The PDK used here is ASAP7 with modified .lib files: the timing, capacitance and power values were changed, while the .lef, .gds and wire RC files are unchanged. All results below are for the modified .lib, and differ from what the original PDK gives.

File: src/rtl/alu_op_sequencer.sv
// alu_op_sequencer: issues operation commands to an external 8-bit combinational ALU.
// Holds a small operand register file, drives the ALU operand and opcode registers,
// captures the result and flags, writes back, and returns a response over valid/ready.
module alu_op_sequencer #(
    parameter int REG_ADDR_W = 2
) (
    input  logic                  Clk,
    input  logic                  Rst_n,
    input  logic                  CmdValid,
    output logic                  CmdReady,
    input  logic [3:0]            CmdAluOp,
    input  logic                  CmdLoad,
    input  logic                  CmdUseImm,
    input  logic [REG_ADDR_W-1:0] CmdSrcA,
    input  logic [REG_ADDR_W-1:0] CmdSrcB,
    input  logic [REG_ADDR_W-1:0] CmdDst,
    input  logic [7:0]            CmdImm,
    output logic [7:0]            AluA,
    output logic [7:0]            AluB,
    output logic [3:0]            AluOp,
    input  logic [7:0]            AluResult,
    input  logic                  AluZero,
    input  logic                  AluNegative,
    input  logic                  AluOverflow,
    output logic                  RspValid,
    input  logic                  RspReady,
    output logic [7:0]            RspResult,
    output logic [2:0]            RspFlags,
    output logic [2:0]            Flags
);

    localparam int NREG = 2 ** REG_ADDR_W;

    typedef enum logic [1:0] {
        IDLE    = 2'd0,
        ISSUE   = 2'd1,
        CAPTURE = 2'd2,
        RESP    = 2'd3
    } state_t;

    state_t state;

    logic [7:0] regs [NREG];

    // Command fields captured at the accept edge
    logic [3:0]            op_p0;
    logic                  load_p0;
    logic                  use_imm_p0;
    logic [REG_ADDR_W-1:0] src_a_p0;
    logic [REG_ADDR_W-1:0] src_b_p0;
    logic [REG_ADDR_W-1:0] dst_p0;
    logic [7:0]            imm_p0;

    logic       cmd_accept;
    logic [2:0] alu_flags;

    assign cmd_accept = (state == IDLE) && CmdValid && CmdReady;
    assign alu_flags  = {AluOverflow, AluNegative, AluZero};

    // Flags reported for a load: never overflow, sign bit, zero test
    function automatic logic [2:0] load_flags(input logic [7:0] value);
        logic signed [7:0] sval;
        sval = value;
        return {1'b0, (sval < 0), (value == 8'h00)};
    endfunction

    // A load of immediate zero doubles as the sticky-flags clear command
    function automatic logic is_flag_clear(input logic ld, input logic use_imm,
                                           input logic [7:0] imm);
        return ld && use_imm && (imm == 8'h00);
    endfunction

    // Latch the command fields on the handshake edge (data only, no reset needed)
    always_ff @(posedge Clk) begin
        if (cmd_accept) begin
            op_p0      <= CmdAluOp;
            load_p0    <= CmdLoad;
            use_imm_p0 <= CmdUseImm;
            src_a_p0   <= CmdSrcA;
            src_b_p0   <= CmdSrcB;
            dst_p0     <= CmdDst;
            imm_p0     <= CmdImm;
        end
    end

    // Sequencer FSM with registered outputs, register file write-back and flags
    always_ff @(posedge Clk or negedge Rst_n) begin
        if (!Rst_n) begin
            state     <= IDLE;
            CmdReady  <= 1'b0;
            RspValid  <= 1'b0;
            AluA      <= '0;
            AluB      <= '0;
            AluOp     <= '0;
            RspResult <= '0;
            RspFlags  <= '0;
            Flags     <= '0;
            for (int i = 0; i < NREG; i++) begin
                regs[i] <= '0;
            end
        end else begin
            case (state)
                IDLE: begin
                    CmdReady <= 1'b1;
                    if (cmd_accept) begin
                        CmdReady <= 1'b0;
                        // Loads need no ALU; the operand registers keep their values
                        state    <= CmdLoad ? CAPTURE : ISSUE;
                    end
                end

                ISSUE: begin
                    // Operands are read here, before write-back, so Dst==Src sees the old value
                    AluA  <= regs[src_a_p0];
                    AluB  <= use_imm_p0 ? imm_p0 : regs[src_b_p0];
                    AluOp <= op_p0;
                    state <= CAPTURE;
                end

                CAPTURE: begin
                    if (load_p0) begin
                        regs[dst_p0] <= imm_p0;
                        RspResult    <= imm_p0;
                        RspFlags     <= load_flags(imm_p0);
                        if (is_flag_clear(load_p0, use_imm_p0, imm_p0)) begin
                            Flags <= '0;
                        end
                    end else begin
                        regs[dst_p0] <= AluResult;
                        RspResult    <= AluResult;
                        RspFlags     <= alu_flags;
                        Flags        <= Flags | alu_flags;
                    end
                    RspValid <= 1'b1;
                    state    <= RESP;
                end

                RESP: begin
                    if (RspReady) begin
                        RspValid <= 1'b0;
                        CmdReady <= 1'b1;
                        state    <= IDLE;
                    end
                end

                default: begin
                    state <= IDLE;
                end
            endcase
        end
    end

endmodule

File: config.mk
export PLATFORM = asap7
export DESIGN_NAME = alu_op_sequencer
export DESIGN_NICKNAME = d
export VERILOG_FILES = /design/src/rtl/alu_op_sequencer.sv
export SDC_FILE = /design/constraint.sdc
export NUM_CORES = 1
export LEC_CHECK = 0
export BC_NLDM_LIB_FILES = /design/modified/asap7sc7p5t_AO_RVT_FF_nldm_211120.lib /design/modified/asap7sc7p5t_INVBUF_RVT_FF_nldm_220122.lib /design/modified/asap7sc7p5t_OA_RVT_FF_nldm_211120.lib /design/modified/asap7sc7p5t_SIMPLE_RVT_FF_nldm_211120.lib /design/modified/asap7sc7p5t_SEQ_RVT_FF_nldm_220123.lib
export BUFFER_PORTS_ARGS = -buffer_cell BUFx2_ASAP7_75t_R
export CAP_MARGIN = 20
export CORE_MARGIN = 1
export CORE_UTILIZATION = 40
export CORNER = BC
export DETAILED_ROUTE_END_ITERATION = 12
export GPL_TIMING_DRIVEN = 0
export HOLD_SLACK_MARGIN = 8.0
export PLACE_DENSITY = 0.63
export SLEW_MARGIN = 10
export SYNTH_ARGS = -nofsm -noshare
export SYNTH_HDL_FRONTEND = slang
export SYNTH_SLANG_ARGS = --single-unit
File: constraint.sdc
# times in ps, capacitances in fF
create_clock -name Clk -period 610 [get_ports Clk]
set_clock_uncertainty 15 [all_clocks]
set_input_delay 0 -clock Clk [delete_from_list [all_inputs] [get_ports Clk]]
set_output_delay 0 -clock Clk [all_outputs]
set_load 2 [all_outputs]
File: asap7_excerpts/config.mk
# Excerpt of asap7/config.mk
# A value set with ?= is a default, which the design's own settings replace.
export DONT_USE_CELLS          = *x1p*_ASAP7* *xp*_ASAP7*
export DONT_USE_CELLS          += SDF* ICG*
export IO_PLACER_H             ?= M4
export IO_PLACER_V             ?= M5
export PLACE_DENSITY ?= 0.60
export MIN_ROUTING_LAYER       ?= M2
export MIN_CLK_ROUTING_LAYER   ?= M4
export MAX_ROUTING_LAYER       ?= M7
File: asap7_excerpts/tech.lef
# Excerpt of asap7/lef/asap7_tech_1x_201209.lef
LAYER M2
  TYPE ROUTING ;
  DIRECTION HORIZONTAL ;
  WIDTH 0.018 ;
  PITCH 0.045 0.036 ;
END M2
LAYER M3
  TYPE ROUTING ;
  DIRECTION VERTICAL ;
  PITCH 0.036 ;
  WIDTH 0.018 ;
END M3
LAYER M4
  TYPE ROUTING ;
  DIRECTION HORIZONTAL ;
  PITCH 0.048 ;
  WIDTH 0.024 ;
END M4
LAYER M5
  TYPE ROUTING ;
  DIRECTION VERTICAL ;
  PITCH 0.048 ;
  WIDTH 0.024 ;
END M5
LAYER M6
  TYPE ROUTING ;
  DIRECTION HORIZONTAL ;
  PITCH 0.064 ;
  WIDTH 0.032 ;
END M6
LAYER M7
  TYPE ROUTING ;
  DIRECTION VERTICAL ;
  PITCH 0.064 ;
  WIDTH 0.032 ;
  TYPE ROUTING ;
  DIRECTION VERTICAL ;
END M7
# Excerpt of asap7/lef/asap7sc7p5t_28_R_1x_220121a.lef
SITE asap7sc7p5t
  CLASS CORE ;
  SIZE 0.054 BY 0.270 ;
END asap7sc7p5t
File: asap7_excerpts/setRC.tcl
# Excerpt of asap7/setRC.tcl
# Resistance in kohm and capacitance in fF, per um of wire. Final timing uses extracted values instead.
set_layer_rc -layer M2 -resistance 4.62311E-02 -capacitance 1.84542E-01
set_layer_rc -layer M3 -resistance 3.63251E-02 -capacitance 1.53955E-01
set_layer_rc -layer M4 -resistance 2.03083E-02 -capacitance 1.89434E-01
set_layer_rc -layer M5 -resistance 1.93005E-02 -capacitance 1.71593E-01
set_layer_rc -layer M6 -resistance 1.18619E-02 -capacitance 1.76146E-01
set_layer_rc -layer M7 -resistance 1.25311E-02 -capacitance 1.47030E-01
set_wire_rc -signal -resistance 3.23151E-02 -capacitance 1.73323E-01
set_wire_rc -clock -resistance 5.13971E-02 -capacitance 1.44549E-01
File: asap7_excerpts/modified/cells.lib
/* modified .lib: these are not the original PDK's values */
/* Excerpt of the modified library that the flow read. It holds, for a selection of cell families,
   the type with the most total area after synthesis of run 1. Some cells of the worst setup path
   after synthesis of run 1 are included. Delay tables are given for some arcs of that path, cut to
   the rows and columns near its slews and loads. Of an arc's conditions, only those that set its
   delay on the path are kept. The other tables are samples, cut to their first index points. Units
   and nominal conditions, the same in each file, are given once. Other cells, attributes and tables
   are omitted. */
/* /design/modified/asap7sc7p5t_AO_RVT_FF_nldm_211120.lib (modified) */
library (asap7sc7p5t_AO_RVT_FF_nldm_211120) {
  delay_model : table_lookup;
  capacitive_load_unit (1,ff);
  leakage_power_unit : "1pW";
  time_unit : "1ps";
  voltage_unit : "1V";
  nom_voltage : 0.77;
  lu_table_template (delay_template_7x7_x1) {
    variable_1 : input_net_transition;
    variable_2 : total_output_net_capacitance;
  }
  cell (AO21x1_ASAP7_75t_R) {
    area : 0.08748;
    leakage_power () {
      value : 55.7703;
    }
    pin (Y) {
      direction : output;
      function : "(A1 * A2) + (B)";
      timing () {
        related_pin : "A1";
        timing_sense : positive_unate;
        timing_type : combinational;
        cell_rise (delay_template_7x7_x1) {
          index_1 ("5, 10");
          index_2 ("0.72, 1.44, 2.88");
          values ( \
            "16.8585, 19.9686, 25.5391", \
            "18.0589, 21.174, 26.7372" \
          );
        }
      }
    }
    pin (A1) {
      direction : input;
      capacitance : 0.77501;
    }
    pin (A2) {
      direction : input;
      capacitance : 0.792716;
    }
    pin (B) {
      direction : input;
      capacitance : 0.793079;
    }
  }
}
/* /design/modified/asap7sc7p5t_INVBUF_RVT_FF_nldm_220122.lib (modified) */
library (asap7sc7p5t_INVBUF_RVT_FF_nldm_211120) {
  lu_table_template (delay_template_7x7_x1) {
    variable_1 : input_net_transition;
    variable_2 : total_output_net_capacitance;
  }
  cell (BUFx6f_ASAP7_75t_R) {
    area : 0.1458;
    leakage_power () {
      value : 130.465;
    }
    pin (Y) {
      direction : output;
      function : "A";
      timing () {
        related_pin : "A";
        timing_sense : positive_unate;
        timing_type : combinational;
        cell_fall (delay_template_7x7_x1) {
          index_1 ("5, 10, 20, 40");
          index_2 ("5.76, 11.52, 23.04");
          values ( \
            "20.3383, 24.5316, 31.9703", \
            "22.9257, 27.1499, 34.5736", \
            "27.6696, 31.8164, 39.2359", \
            "34.5627, 38.9018, 46.4814" \
          );
        }
      }
    }
    pin (A) {
      direction : input;
      capacitance : 1.17318;
    }
  }
  cell (INVx1_ASAP7_75t_R) {
    area : 0.04374;
    leakage_power () {
      value : 20.222;
    }
    pin (Y) {
      direction : output;
      function : "!A";
    }
    pin (A) {
      direction : input;
      capacitance : 0.847808;
    }
  }
  cell (INVx3_ASAP7_75t_R) {
    area : 0.0729;
    pin (Y) {
      direction : output;
      function : "!A";
      timing () {
        related_pin : "A";
        timing_sense : negative_unate;
        timing_type : combinational;
        cell_fall (delay_template_7x7_x1) {
          index_1 ("10, 20, 40");
          index_2 ("2.88, 5.76");
          values ( \
            "7.25038, 10.0788", \
            "9.22547, 12.9577", \
            "11.6218, 16.6463" \
          );
        }
      }
    }
    pin (A) {
      direction : input;
      capacitance : 2.42972;
    }
  }
}
/* /design/modified/asap7sc7p5t_OA_RVT_FF_nldm_211120.lib (modified) */
library (asap7sc7p5t_OA_RVT_FF_nldm_211120) {
  lu_table_template (delay_template_7x7_x1) {
    variable_1 : input_net_transition;
    variable_2 : total_output_net_capacitance;
  }
  power_lut_template (power_template_7x7_x1) {
    variable_1 : input_transition_time;
    variable_2 : total_output_net_capacitance;
  }
  cell (OA21x2_ASAP7_75t_R) {
    area : 0.10206;
    leakage_power () {
      value : 95.8983;
    }
    pin (Y) {
      direction : output;
      function : "(A1 * B) + (A2 * B)";
      timing () {
        related_pin : "B";
        timing_sense : positive_unate;
        timing_type : combinational;
        when : "(A1 * !A2)";
        cell_rise (delay_template_7x7_x1) {
          index_1 ("5, 10, 20");
          index_2 ("1.44, 2.88, 5.76");
          values ( \
            "25.953, 30.0344, 37.0403", \
            "27.4219, 31.5008, 38.5072", \
            "30.2906, 34.3637, 41.3757" \
          );
        }
      }
      internal_power () {
        related_pin : "B";
        when : "(!A1 * A2)";
        rise_power (power_template_7x7_x1) {
          index_1 ("5, 10");
          index_2 ("1.44, 2.88, 5.76");
          values ( \
            "0.183513, 0.192006, 0.201469", \
            "0.178526, 0.186455, 0.196422" \
          );
        }
      }
    }
    pin (A1) {
      direction : input;
      capacitance : 0.575072;
    }
    pin (A2) {
      direction : input;
      capacitance : 0.603096;
    }
    pin (B) {
      direction : input;
      capacitance : 0.591779;
    }
  }
}
/* /design/modified/asap7sc7p5t_SIMPLE_RVT_FF_nldm_211120.lib (modified) */
library (asap7sc7p5t_SIMPLE_RVT_FF_nldm_250407) {
  lu_table_template (delay_template_7x7) {
    variable_1 : input_net_transition;
    variable_2 : total_output_net_capacitance;
  }
  power_lut_template (power_template_7x7) {
    variable_1 : input_transition_time;
    variable_2 : total_output_net_capacitance;
  }
  cell (AND2x2_ASAP7_75t_R) {
    area : 0.08748;
    cell_leakage_power : 70.3699;
    leakage_power () {
      value : 70.3699;
    }
    pin (Y) {
      direction : output;
      function : "(A * B)";
      timing () {
        related_pin : "A";
        timing_sense : positive_unate;
        timing_type : combinational;
        cell_rise (delay_template_7x7) {
          index_1 ("5, 10, 20");
          index_2 ("1.44, 2.88");
          values ( \
            "25.3615, 29.7041", \
            "27.0543, 31.3928", \
            "30.0754, 34.4369" \
          );
        }
      }
    }
    pin (A) {
      direction : input;
      capacitance : 0.51463;
    }
    pin (B) {
      direction : input;
      capacitance : 0.52508;
    }
  }
  cell (NAND2x1_ASAP7_75t_R) {
    area : 0.08748;
    cell_leakage_power : 53.3066;
    leakage_power () {
      value : 53.3066;
    }
    pin (Y) {
      direction : output;
      function : "(!A) + (!B)";
      timing () {
        related_pin : "B";
        timing_sense : negative_unate;
        timing_type : combinational;
        cell_rise (delay_template_7x7) {
          index_1 ("5, 10, 20, 40");
          index_2 ("0.72, 1.44");
          values ( \
            "7.28864, 9.72515", \
            "9.13053, 11.6022", \
            "11.7541, 15.0228", \
            "15.5957, 19.8783" \
          );
        }
      }
      internal_power () {
        related_pin : "B";
        rise_power (power_template_7x7) {
          index_1 ("5, 10, 20");
          index_2 ("0.72, 1.44");
          values ( \
            "0.227913, 0.249183", \
            "0.20787, 0.226324", \
            "0.200784, 0.211824" \
          );
        }
      }
    }
    pin (A) {
      direction : input;
      capacitance : 0.960292;
    }
    pin (B) {
      direction : input;
      capacitance : 0.961689;
    }
  }
  cell (NOR2x1_ASAP7_75t_R) {
    area : 0.08748;
    cell_leakage_power : 37.157;
    leakage_power () {
      value : 37.157;
    }
    pin (Y) {
      direction : output;
      function : "(!A * !B)";
      timing () {
        related_pin : "A";
        timing_sense : negative_unate;
        timing_type : combinational;
        cell_rise (delay_template_7x7) {
          index_1 ("5, 10, 20");
          index_2 ("0.72, 1.44, 2.88");
          values ( \
            "10.8458, 13.8654, 19.7715", \
            "12.7939, 15.91, 21.8456", \
            "15.3038, 19.0189, 25.6143" \
          );
        }
      }
    }
    pin (A) {
      direction : input;
      capacitance : 0.947813;
    }
    pin (B) {
      direction : input;
      capacitance : 0.960645;
    }
  }
  cell (OR3x1_ASAP7_75t_R) {
    area : 0.08748;
    cell_leakage_power : 32.763;
    leakage_power () {
      value : 32.763;
    }
    pin (Y) {
      direction : output;
      function : "(A) + (B) + (C)";
    }
    pin (A) {
      direction : input;
      capacitance : 0.568715;
    }
    pin (B) {
      direction : input;
      capacitance : 0.533473;
    }
    pin (C) {
      direction : input;
      capacitance : 0.562253;
    }
  }
  cell (OR4x1_ASAP7_75t_R) {
    area : 0.10206;
    pin (Y) {
      direction : output;
      function : "(A) + (B) + (C) + (D)";
      timing () {
        related_pin : "A";
        timing_sense : positive_unate;
        timing_type : combinational;
        cell_fall (delay_template_7x7) {
          index_1 ("10, 20");
          index_2 ("0.72, 1.44");
          values ( \
            "30.2563, 34.0851", \
            "33.8536, 37.6637" \
          );
        }
      }
    }
    pin (A) {
      direction : input;
      capacitance : 0.571529;
    }
    pin (B) {
      direction : input;
      capacitance : 0.533871;
    }
    pin (C) {
      direction : input;
      capacitance : 0.532731;
    }
    pin (D) {
      direction : input;
      capacitance : 0.548485;
    }
  }
  cell (TIEHIx1_ASAP7_75t_R) {
    area : 0.04374;
    cell_leakage_power : 0.648635;
    leakage_power () {
      value : 0.648635;
    }
    pin (H) {
      direction : output;
      function : "1";
    }
  }
}
/* /design/modified/asap7sc7p5t_SEQ_RVT_FF_nldm_220123.lib (modified) */
library (asap7sc7p5t_SEQ_RVT_FF_nldm_220123) {
  lu_table_template (delay_template_7x7) {
    variable_1 : input_net_transition;
    variable_2 : total_output_net_capacitance;
  }
  power_lut_template (passive_power_template_7x1) {
    variable_1 : input_transition_time;
  }
  cell (DFFASRHQNx1_ASAP7_75t_R) {
    area : 0.37908;
    leakage_power () {
      value : 112.496;
    }
    pin (QN) {
      direction : output;
      function : "IQN";
      timing () {
        related_pin : "CLK";
        timing_sense : non_unate;
        timing_type : rising_edge;
        cell_rise (delay_template_7x7) {
          index_1 ("5, 10");
          index_2 ("0.72, 1.44, 2.88");
          values ( \
            "38.0522, 41.6901, 47.6946", \
            "39.6128, 43.261, 49.2684" \
          );
        }
      }
    }
    pin (CLK) {
      direction : input;
      capacitance : 0.593719;
      internal_power () {
        when : "(!D * !RESETN * !SETN * !QN)";
        rise_power (passive_power_template_7x1) {
          index_1 ("5, 10, 20");
          values ( \
            "0.42816, 0.421965, 0.415964" \
          );
        }
      }
    }
    pin (D) {
      direction : input;
      capacitance : 0.735646;
    }
    pin (RESETN) {
      direction : input;
      capacitance : 0.947433;
    }
    pin (SETN) {
      direction : input;
      capacitance : 1.37406;
    }
    ff (IQN,IQNN) {
      clear : "!SETN";
      clocked_on : "CLK";
      next_state : "!D";
      preset : "!RESETN";
    }
  }
}
The following results are with the modified .lib, not the original.
# After elaboration in Yosys (flattened, before gate mapping)
# Index checks and enable logic that the tools add are counted.
# classes
n_lt_le_gt_ge	5
eq_ne	6
bitwise	4
n_mux	25
reduce_logical	13
# ops
operator	n
bitwise mux 32 bit	2
two-way mux 8 bit	7
binary-select mux 8 bit (select 2 bit)	2
two-way mux 32 bit	1
demux 8 bit (select 2 bit)	1
>= comparator 3 bit, second input constant	3
two-way mux 3 bit	3
NOT 2 -> 3 bit	3
logical NOT 8 bit	1
less-than comparator 8 x 1 -> 1 bit, second input constant	1
one-hot mux 2 bit (4 select lines)	1
AND reduction 2 bit	4
two-way mux 2 bit	3
logical AND 1 bit	5
== test 2 bit, second input constant	2
!= test 2 bit, second input constant	2
one-hot mux 1 bit (2 select lines)	2
nonzero test 2 bit	2
less-than comparator 3 x 1 -> 1 bit, second input constant	1
two-way mux 1 bit	3
OR 3 bit	1
== test 2 x 1 -> 1 bit, second input constant	1
logical NOT 2 bit	1
!= test 2 x 1 -> 1 bit, second input constant	1
# totals
elab_cells	73
out_inout_bits	36
ff_bits	90

# Logic depth before layout (Yosys ltp)
# Gate-level depths: netlist of run 1.
# logic_depth
word_depth	7
ltp_mapped	7

# Least setup slack after synthesis of run 1
# No wires, ideal clock.
# synth_path
kind	reg-to-reg
start	register state[0]
end	register regs[5] (netlist name)
path_stages_with_launch	8
slack_ps	379.9
period_less_slack_ps	230.1
t_required_ps	579.5
t_arrival_ps	199.6
path_buffers	3
cell_sequence	DFFASRHQNx1 BUFx6f INVx3 OR4x1 BUFx6f BUFx6f NAND2x1 OA21x2
# synth_between
elab_chain_cells	1
# synth_rtl
item	line	rtl
start, declared	41	state_t state;
start signal, assigned	108	state <= CmdLoad ? CAPTURE : ISSUE;
== test 2 bit	102	case (state)
end signal, assigned by index	122	regs[dst_p0] <= imm_p0;
end signal, assigned by index	129	regs[dst_p0] <= AluResult;
end, declared	43	logic [7:0] regs [NREG];
# No other way between the ends.
# A chain may end at the register's enable or synchronous reset.

# Worst setup path after layout of run 1
# layout_path
start	register state[1]
end	register Flags[0]
# layout_between
elab_chain_cells	2
# layout_rtl
item	line	rtl
== test 2 bit	102	
AND reduction 2 bit (no source line)	--	
end signal, assigned	132	Flags <= Flags | alu_flags;
end, declared	29	output logic [2:0] Flags
# No other way between the ends.

# Use of the excerpt's cells after synthesis of run 1
# synth_cells_by_type
cell	n	total_area_um2
DFFASRHQNx1	70	26.536
NAND2x1	64	5.599
OA21x2	54	5.511
AO21x1	53	4.636
NOR2x1	36	3.149
INVx1	59	2.581
BUFx6f	13	1.895
AND2x2	13	1.137
OR3x1	8	0.700
OR4x1	4	0.408
INVx3	1	0.073
TIEHIx1	1	0.044
other types (15)	98	14.522
total	474	66.791

# Cell delays on the worst setup path before layout of run 1
# No wires, ideal clock.
# synth_launch
kind	reg-to-reg
launch_clk_at_ps	0.0
# synth_path_arcs
cell	arc	edge_in_out	input_slew_ps	fanout	load_cap_fF	cell_delay_ps
DFFASRHQNx1	CLK to QN	rise to rise	0.0	1	1.17	38.8
BUFx6f	A to Y	rise to rise	17.1	8	6.60	25.5
INVx3	A to Y	rise to fall	15.6	8	5.67	11.6
OR4x1	A to Y	fall to fall	14.5	1	1.17	34.3
BUFx6f	A to Y	fall to fall	16.5	7	6.94	26.9
BUFx6f	A to Y	fall to fall	14.6	10	6.72	25.8
NAND2x1	B to Y	fall to rise	14.2	1	0.59	9.7
OA21x2	B to Y	rise to rise	15.6	1	0.74	27.0
# synth_path_end
t_arrival_ps	199.6
t_required_ps	579.5
slack_ps	379.9

The following results are with the modified .lib, not the original.
==> flow_metrics.env, run 1 <==
export IMPL_synth_ff_type="DFFASRHQNx1"
export IMPL_grt_busiest_layer="M2"
export IMPL_p_seq_frac=0.386
export IMPL_synth_avg_cell_area_um2=0.141
export IMPL_rows=47
export IMPL_ir_drop_mv=4.14
export IMPL_drc=0
export IMPL_hold_viol=0
export IMPL_grt_remaining_overflow=0
export IMPL_p_total_mw=1.58
export IMPL_start_kind="flip-flop"
export IMPL_wl_m3_um=816
export IMPL_grt_pass1_vias=5159
export IMPL_synth_simple_area_share=0.175
export IMPL_ant_nets=0
export IMPL_max_freq_mhz=3620
export IMPL_yosysMostFrequentCell="DFFASRHQNx1"
export IMPL_path_depth=7
export IMPL_internal_power_mw=1.02
export IMPL_cp_common_cell="BUFx2"
export IMPL_vias_per_cell=6.27
export IMPL_dieWidth_um=14.9
export IMPL_track_usage=0.0936
export IMPL_p_switching_uw=559
export IMPL_r2r_start="state[1]"
export IMPL_diodes=0
export IMPL_critPathTopFamily="buffers and inverters"
export IMPL_synth_compound_area_frac=0.247
export IMPL_wl_m4_um=149
export IMPL_p_per_area_mw_per_mm2=17200
export IMPL_dp_hpwl_um=1170
export IMPL_maxCapViolations=0
export IMPL_setup_violations_final=0
export IMPL_gr_usage_m3=0.187
export IMPL_m4_usage=0.0188
export IMPL_swShare=0.354
export IMPL_clock_latency_ps=81
export IMPL_cp_end_kind="flip-flop"
export IMPL_io_pins=71
export IMPL_cts_tree="done"
export IMPL_p_clk_frac=0.101
export IMPL_routed_wirelength_um=1670
export IMPL_combPwrFrac=0.512
export IMPL_clk_pin_slew_worst_paths_ps=38
export IMPL_fin_setup_tns_ps=0
export IMPL_wl_per_cell_um=1.91
export IMPL_slew_headroom=0.621
export IMPL_cts_sinks=90
export IMPL_die_h_um=14.9
export IMPL_crit_slowest_cell="DFFASRHQNx1"
export IMPL_final_core_util=0.562
export IMPL_synth_top_area_cell="DFFASRHQNx1"
export IMPL_critical_path_max_stage_delay_ps=52
export IMPL_cp_required_ps=663
export IMPL_post_route_min_period_ps=276
export IMPL_reg2reg_slack_ps=334
export IMPL_fin_nets=813
export IMPL_synth_top_cell_area_share=0.397
export IMPL_drt_iter0_drc=79
export IMPL_hp_class="input port to flip-flop"
export IMPL_cts_buffers=9
export IMPL_initial_core_util=0.410
export IMPL_die_area_um2=223
export IMPL_htreeDepth=3
export IMPL_cp_arrival_ps=329
export IMPL_yosysSeqAreaShare=0.485
export IMPL_clockBufferDepth=2
export IMPL_ctsResizeCount=0
export IMPL_ys_warn_count=1
export IMPL_m2Wirelength_um=629
export IMPL_synthTopCellsByCount="DFFASRHQNx1, NAND2x1, INVx1, OA21x2, AO21x1"
export IMPL_run_status="finished clean"
export IMPL_grt_pass1_wl_um=2650
export IMPL_synth_comb_area_leader="compound AO/OA/AOI/OAI gates"
export IMPL_synth_area_leaders="DFFASRHQNx1, DFFHQNx1, NAND2x1"
export IMPL_hold_path_end="RspResult[6]"
export IMPL_core_area_um2=163
export IMPL_grt_m2_usage=0.214
export IMPL_io_buffers=70
export IMPL_slew_violations=0
export IMPL_crit_chain="BUFx6f, INVx1, AND2x2, AO21x1, BUFx2, AO22x1, BUFx2"
export IMPL_hold_depth=5
export IMPL_critPathMaxFanout=10
export IMPL_root_buffer="BUFx4"
export IMPL_postSynthCellCount=474
export IMPL_ys_ff_latch=90
export IMPL_drive_gt1_frac=0.485
export IMPL_drt_pass1_iter_count=4
export IMPL_leakage_nw=29.9
export IMPL_synthDistinctLibCells=27
export IMPL_synth_async_reset_ratio=0.778
export IMPL_post_route_period_util=0.453
export IMPL_synth_fa_ha_area_frac=0
export IMPL_vias=5499
export IMPL_worst_pin_slew_ps=121
export IMPL_ff2ff_path_depth=7
export IMPL_path_class="flip-flop to flip-flop"
export IMPL_gp_congestion=0.590
export IMPL_rsz0062_at_grt="no"
export IMPL_area_delta_synth_final_pct=37.2
export IMPL_grt_max_degree=29
export IMPL_worst_r2r_endpoint="Flags[0]"
export IMPL_critPathBufInv=4
export IMPL_hold_start="AluResult[6]"
export IMPL_synth_area_um2=66.8
export IMPL_yosys_area_share_xor_xnor=0
## cells in the final DEF (no fill, tap or decap), types with 2 or more instances in the layout
| cell type | n |
|---|---|
| BUFx2 | 231 |
| DFFASRHQNx1 | 70 |
| TIEHIx1 | 70 |
| NAND2x1 | 64 |
| INVx1 | 59 |
| OA21x2 | 54 |
| AO21x1 | 53 |
| NOR2x1 | 36 |
| OA211x2 | 27 |
| DFFHQNx1 | 20 |
| BUFx6f | 13 |
| AND2x2 | 13 |
| BUFx3 | 10 |
| OA22x2 | 9 |
| BUFx4 | 9 |
| OR3x1 | 8 |
| AOI22x1 | 8 |
| OR4x1 | 4 |
| INVx2 | 3 |
| AND3x1 | 3 |
| AO22x1 | 3 |
| INVx3 | 2 |
| AOI21x1 | 2 |
| CKINVDCx6p67 | 2 |
| BUFx16f | 2 |
## flip-flops by register name, summed over array words and instances (netlist names), 2 cells and up
register,flops
dst_p0,2
src_b_p0,2
RspResult,8
imm_p0,8
RspFlags,3
AluA,8
regs,32
op_p0,4
AluOp,4
Flags,3
AluB,8
src_a_p0,2
state,2
## cell type report
| type | count | area (µm²) |
|---|---|---|
| Buffer | 32 | 3.41 |
| Clock buffer | 9 | 0.919 |
| Clock inverter | 7 | 1.34 |
| Fill cell | 846 | 71.4 |
| Inverter | 62 | 2.77 |
| Multi-Input combinational cell | 289 | 28.2 |
| Sequential cell | 90 | 32.4 |
| Tap cell | 94 | 2.74 |
| Tie cell | 70 | 3.06 |
| Timing Repair Buffer | 224 | 16.8 |
## worst min-delay path, delay by kind of cell
family | cells | cell delay, ps
buf+inv | 3 | 56
compound gates | 2 | 68
## per-stage QoR
stage	setup slack, ps	instance area, µm²	std cells	hold WS [ps]
finish	334	91.6	877	12.1
floorplan	380	69.8	543	-32.4
global route	325	91.6	877	10.6
detailed placement	363	78.3	709	3.05
CTS	340	91.2	871	-15.8
global placement	363	77.7	707	13.0
## how the worst max path moves through the flow
stage                  start        to  slack, ps
floorplan           state[0]   regs[5]        380
global placement    state[0]  regs[30]        363
detailed placement  state[0]  regs[29]        363
CTS                 state[1]  Flags[2]        340
global route        state[1]  Flags[2]        325
finish              state[1]  Flags[0]        334
## per-layer routing
layer | part of all wire | up-vias
M5 | 0.047 | 0
M2 | 0.38 | 2969
M3 | 0.49 | 363
M4 | 0.089 | 69
M6 | 0 | 0
M7 | 0 | -
M1 | - | 2098
## timing repair
| action | 4_1_cts | 5_1_grt |
|---|---|---|
| setup buffers | 0 | 0 |
| hold buffers | 146 | 6 |
| endpoints found under the hold margin | 140 | 3 |
## power by group through the flow
stage / clock [mW] / combinational, mW / sequential, mW
2_1_floorplan: 0 / 0.617 / 0.604
3_3_place_gp: 0 / 0.735 / 0.622
3_5_place_dp: 0 / 0.744 / 0.621
4_1_cts: 0.163 / 0.807 / 0.610
5_1_grt: 0.169 / 0.845 / 0.618
6_report: 0.160 / 0.810 / 0.611
## kinds of logic (layout without fill, tap and decap cells)
group | Yosys count | after routing
buf+inv | 94 | 334
simple gates | 132 | 132
flops | 90 | 90
other cells | 1 | 70
compound gates | 157 | 157
(Power assumes the default switching activity.)
==> run 2: changes to the inputs <==
--- a/config.mk
+++ b/config.mk
@@ -14,7 +14,7 @@
 export DETAILED_ROUTE_END_ITERATION = 12
 export GPL_TIMING_DRIVEN = 0
 export HOLD_SLACK_MARGIN = 8.0
-export PLACE_DENSITY = 0.63
+export PLACE_DENSITY = 0.65
 export SLEW_MARGIN = 10
 export SYNTH_ARGS = -nofsm -noshare
 export SYNTH_HDL_FRONTEND = slang
==> constraint.sdc (replaced) <==
# times in ps, capacitances in fF
create_clock -name Clk -period 220 [get_ports Clk]
set_clock_uncertainty 15 [all_clocks]
set_input_delay 0 -clock Clk [delete_from_list [all_inputs] [get_ports Clk]]
set_output_delay 0 -clock Clk [all_outputs]
set_load 2 [all_outputs]
The following results are with the modified .lib, not the original.
==> run 2 against run 1 <==
Net effect: the flow now finishes with violations (setup timing); core utilization is 4.1 points higher; via count rose by 3.1%; register-to-register slack lost 360 ps; critical endpoint is now regs[24]; largest cell class unchanged.
==> flow_metrics.env, run 2 (synthesized netlist as in run 1, its figures left out) <==
export IMPL_io_buffers=70
export IMPL_htreeDepth=3
export IMPL_start_kind="flip-flop"
export IMPL_path_class="flip-flop to flip-flop"
export IMPL_cts_buffers=9
export IMPL_track_usage=0.0983
export IMPL_regMostFlops="regs"
export IMPL_root_buffer="BUFx4"
export IMPL_core_area_um2=163
export IMPL_vias_per_cell=6.24
export IMPL_vias=5670
export IMPL_initial_core_util=0.410
export IMPL_fin_area_um2=98.4
export IMPL_drt_iter0_drc=151
export IMPL_die_h_um=14.9
export IMPL_largest_register_ffs=32
export IMPL_cp_end_kind="flip-flop"
export IMPL_rows=47
export IMPL_grt_remaining_overflow=0
export IMPL_wl_per_cell_um=1.96
export IMPL_r2r_start="state[0]"
export IMPL_dp_hpwl_um=1140
export IMPL_rsz0062_at_grt="yes"
export IMPL_grt_pass1_wl_um=2760
export IMPL_leakage_nw=35.5
export IMPL_io_pins=71
export IMPL_hp_class="input port to flip-flop"
export IMPL_mostFrequentLayoutCell="BUFx2"
export IMPL_fin_setup_tns_ps=-1337
export IMPL_p_per_area_mw_per_mm2=47900
export IMPL_post_route_min_period_ps=246
export IMPL_max_freq_mhz=4060
export IMPL_die_area_um2=223
export IMPL_slew_violations=0
export IMPL_drive_gt1_frac=0.557
export IMPL_diodes=0
export IMPL_placed_cell_area_um2=79.4
export IMPL_slew_headroom=0.619
export IMPL_routed_wirelength_um=1780
export IMPL_ff_latch_area_um2=32.5
export IMPL_drt_pass1_iter_count=4
export IMPL_critical_path_startpoint="state[0]"
export IMPL_hold_viol=0
export IMPL_fillerInstances=800
export IMPL_post_route_period_util=1.12
export IMPL_violations="setup timing"
export IMPL_dieWidth_um=14.9
export IMPL_reg2reg_slack_ps=-26
export IMPL_clk_pin_slew_worst_paths_ps=37
export IMPL_critPathMaxFanout=7
export IMPL_area_delta_synth_final_pct=47.3
export IMPL_clockBufferDepth=2
export IMPL_cp_required_ps=268
export IMPL_ant_nets=0
export IMPL_multi_input_area_um2=30.0
export IMPL_setup_violations_final=75
export IMPL_most_common_layout_cells="BUFx2, DFFASRHQNx1, TIEHIx1, INVx1, OA21x2"
export IMPL_gp_congestion=0.575
export IMPL_maxCapViolations=0
export IMPL_grt_max_degree=33
export IMPL_grt_pass1_vias=5407
export IMPL_cts_tree="done"
export IMPL_hold_start="AluResult[1]"
export IMPL_clock_latency_ps=80
export IMPL_worst_r2r_endpoint="regs[24]"
export IMPL_run_status="finished with violations"
export IMPL_finalWorstSetupSlack_ps=-26.0
export IMPL_cp_arrival_ps=294
export IMPL_hold_depth=5
export IMPL_ir_drop_mv=11.2
export IMPL_drc=0
export IMPL_hold_path_end="regs[1]"
export IMPL_fin_nets=844
export IMPL_worst_pin_slew_ps=122
export IMPL_cts_sinks=90
export IMPL_ff2ff_path_depth=7
-- run 2: how the worst max path moves through the flow --
stage	end	slack, ps
CTS	regs[22]	-26
finish	regs[24]	-26
floorplan	regs[5]	-7
detailed placement	regs[29]	-25
global route	regs[8]	-31
global placement	regs[30]	-24
-- run 2: area by class of cell --
type | instances | area share
Timing Repair Buffer | 258 | 0.216
Tap cell | 94 | 0.0279
Clock buffer | 9 | 0.00933
Tie cell | 70 | 0.0311
Inverter | 62 | 0.0290
Clock inverter | 7 | 0.00830
Buffer | 29 | 0.0442
Sequential cell | 90 | 0.330
Multi-Input combinational cell | 289 | 0.305
-- run 2: repair_timing --
action                                  4_1_cts  5_1_grt
pin swaps                                    11       15
endpoints found under the setup margin       86       83
hold endpoints to repair                    134        0
cloned                                       10        1
setup buffers                                22        7
hold buffers                                146        0
gates resized for setup                      67       25
-- run 2: through the flow --
stage / power (mW) / setup WS (ps) / utilization / hold WS (ps) / cells
CTS: 4.61 / -25.6 / 0.593 / 10.9 / 901
floorplan: 3.45 / -7.33 / - / -32.4 / 543
finish: 4.72 / -26.0 / 0.603 / 14.1 / 908
detailed placement: 3.84 / -24.5 / 0.487 / 2.64 / 709
global route: 4.85 / -31.5 / 0.603 / 8.50 / 908
global placement: 3.82 / -24.4 / 0.483 / 13.1 / 707
-- run 2: report_power, final --
| group | internal [mW] | switching [mW] | total (mW) |
|---|---|---|---|
| registers | 1.44 | 0.286 | 1.73 |
| logic | 1.48 | 1.08 | 2.57 |
| clock network | 0.156 | 0.267 | 0.423 |
| total | 3.08 | 1.64 | 4.72 |
-- run 2: critical path, stage by stage (launching register included) --
cell and delay (ps):
DFFASRHQNx1 49, BUFx6f 25, INVx5 9, OR4x1 37, BUFx6f 29, BUFx6f 25, NAND2x1 10, OA21x2 28
-- run 2: per-layer routing --
metal / track usage / wire (µm) / up-vias
M6: 0 / 0 / 0
M7: 0 / 0 / -
M2: 0.220 / 630 / 3055
M3: 0.201 / 892 / 387
M1: - / - / 2160
M4: 0.0204 / 180 / 68
M5: 0.0378 / 79 / 0
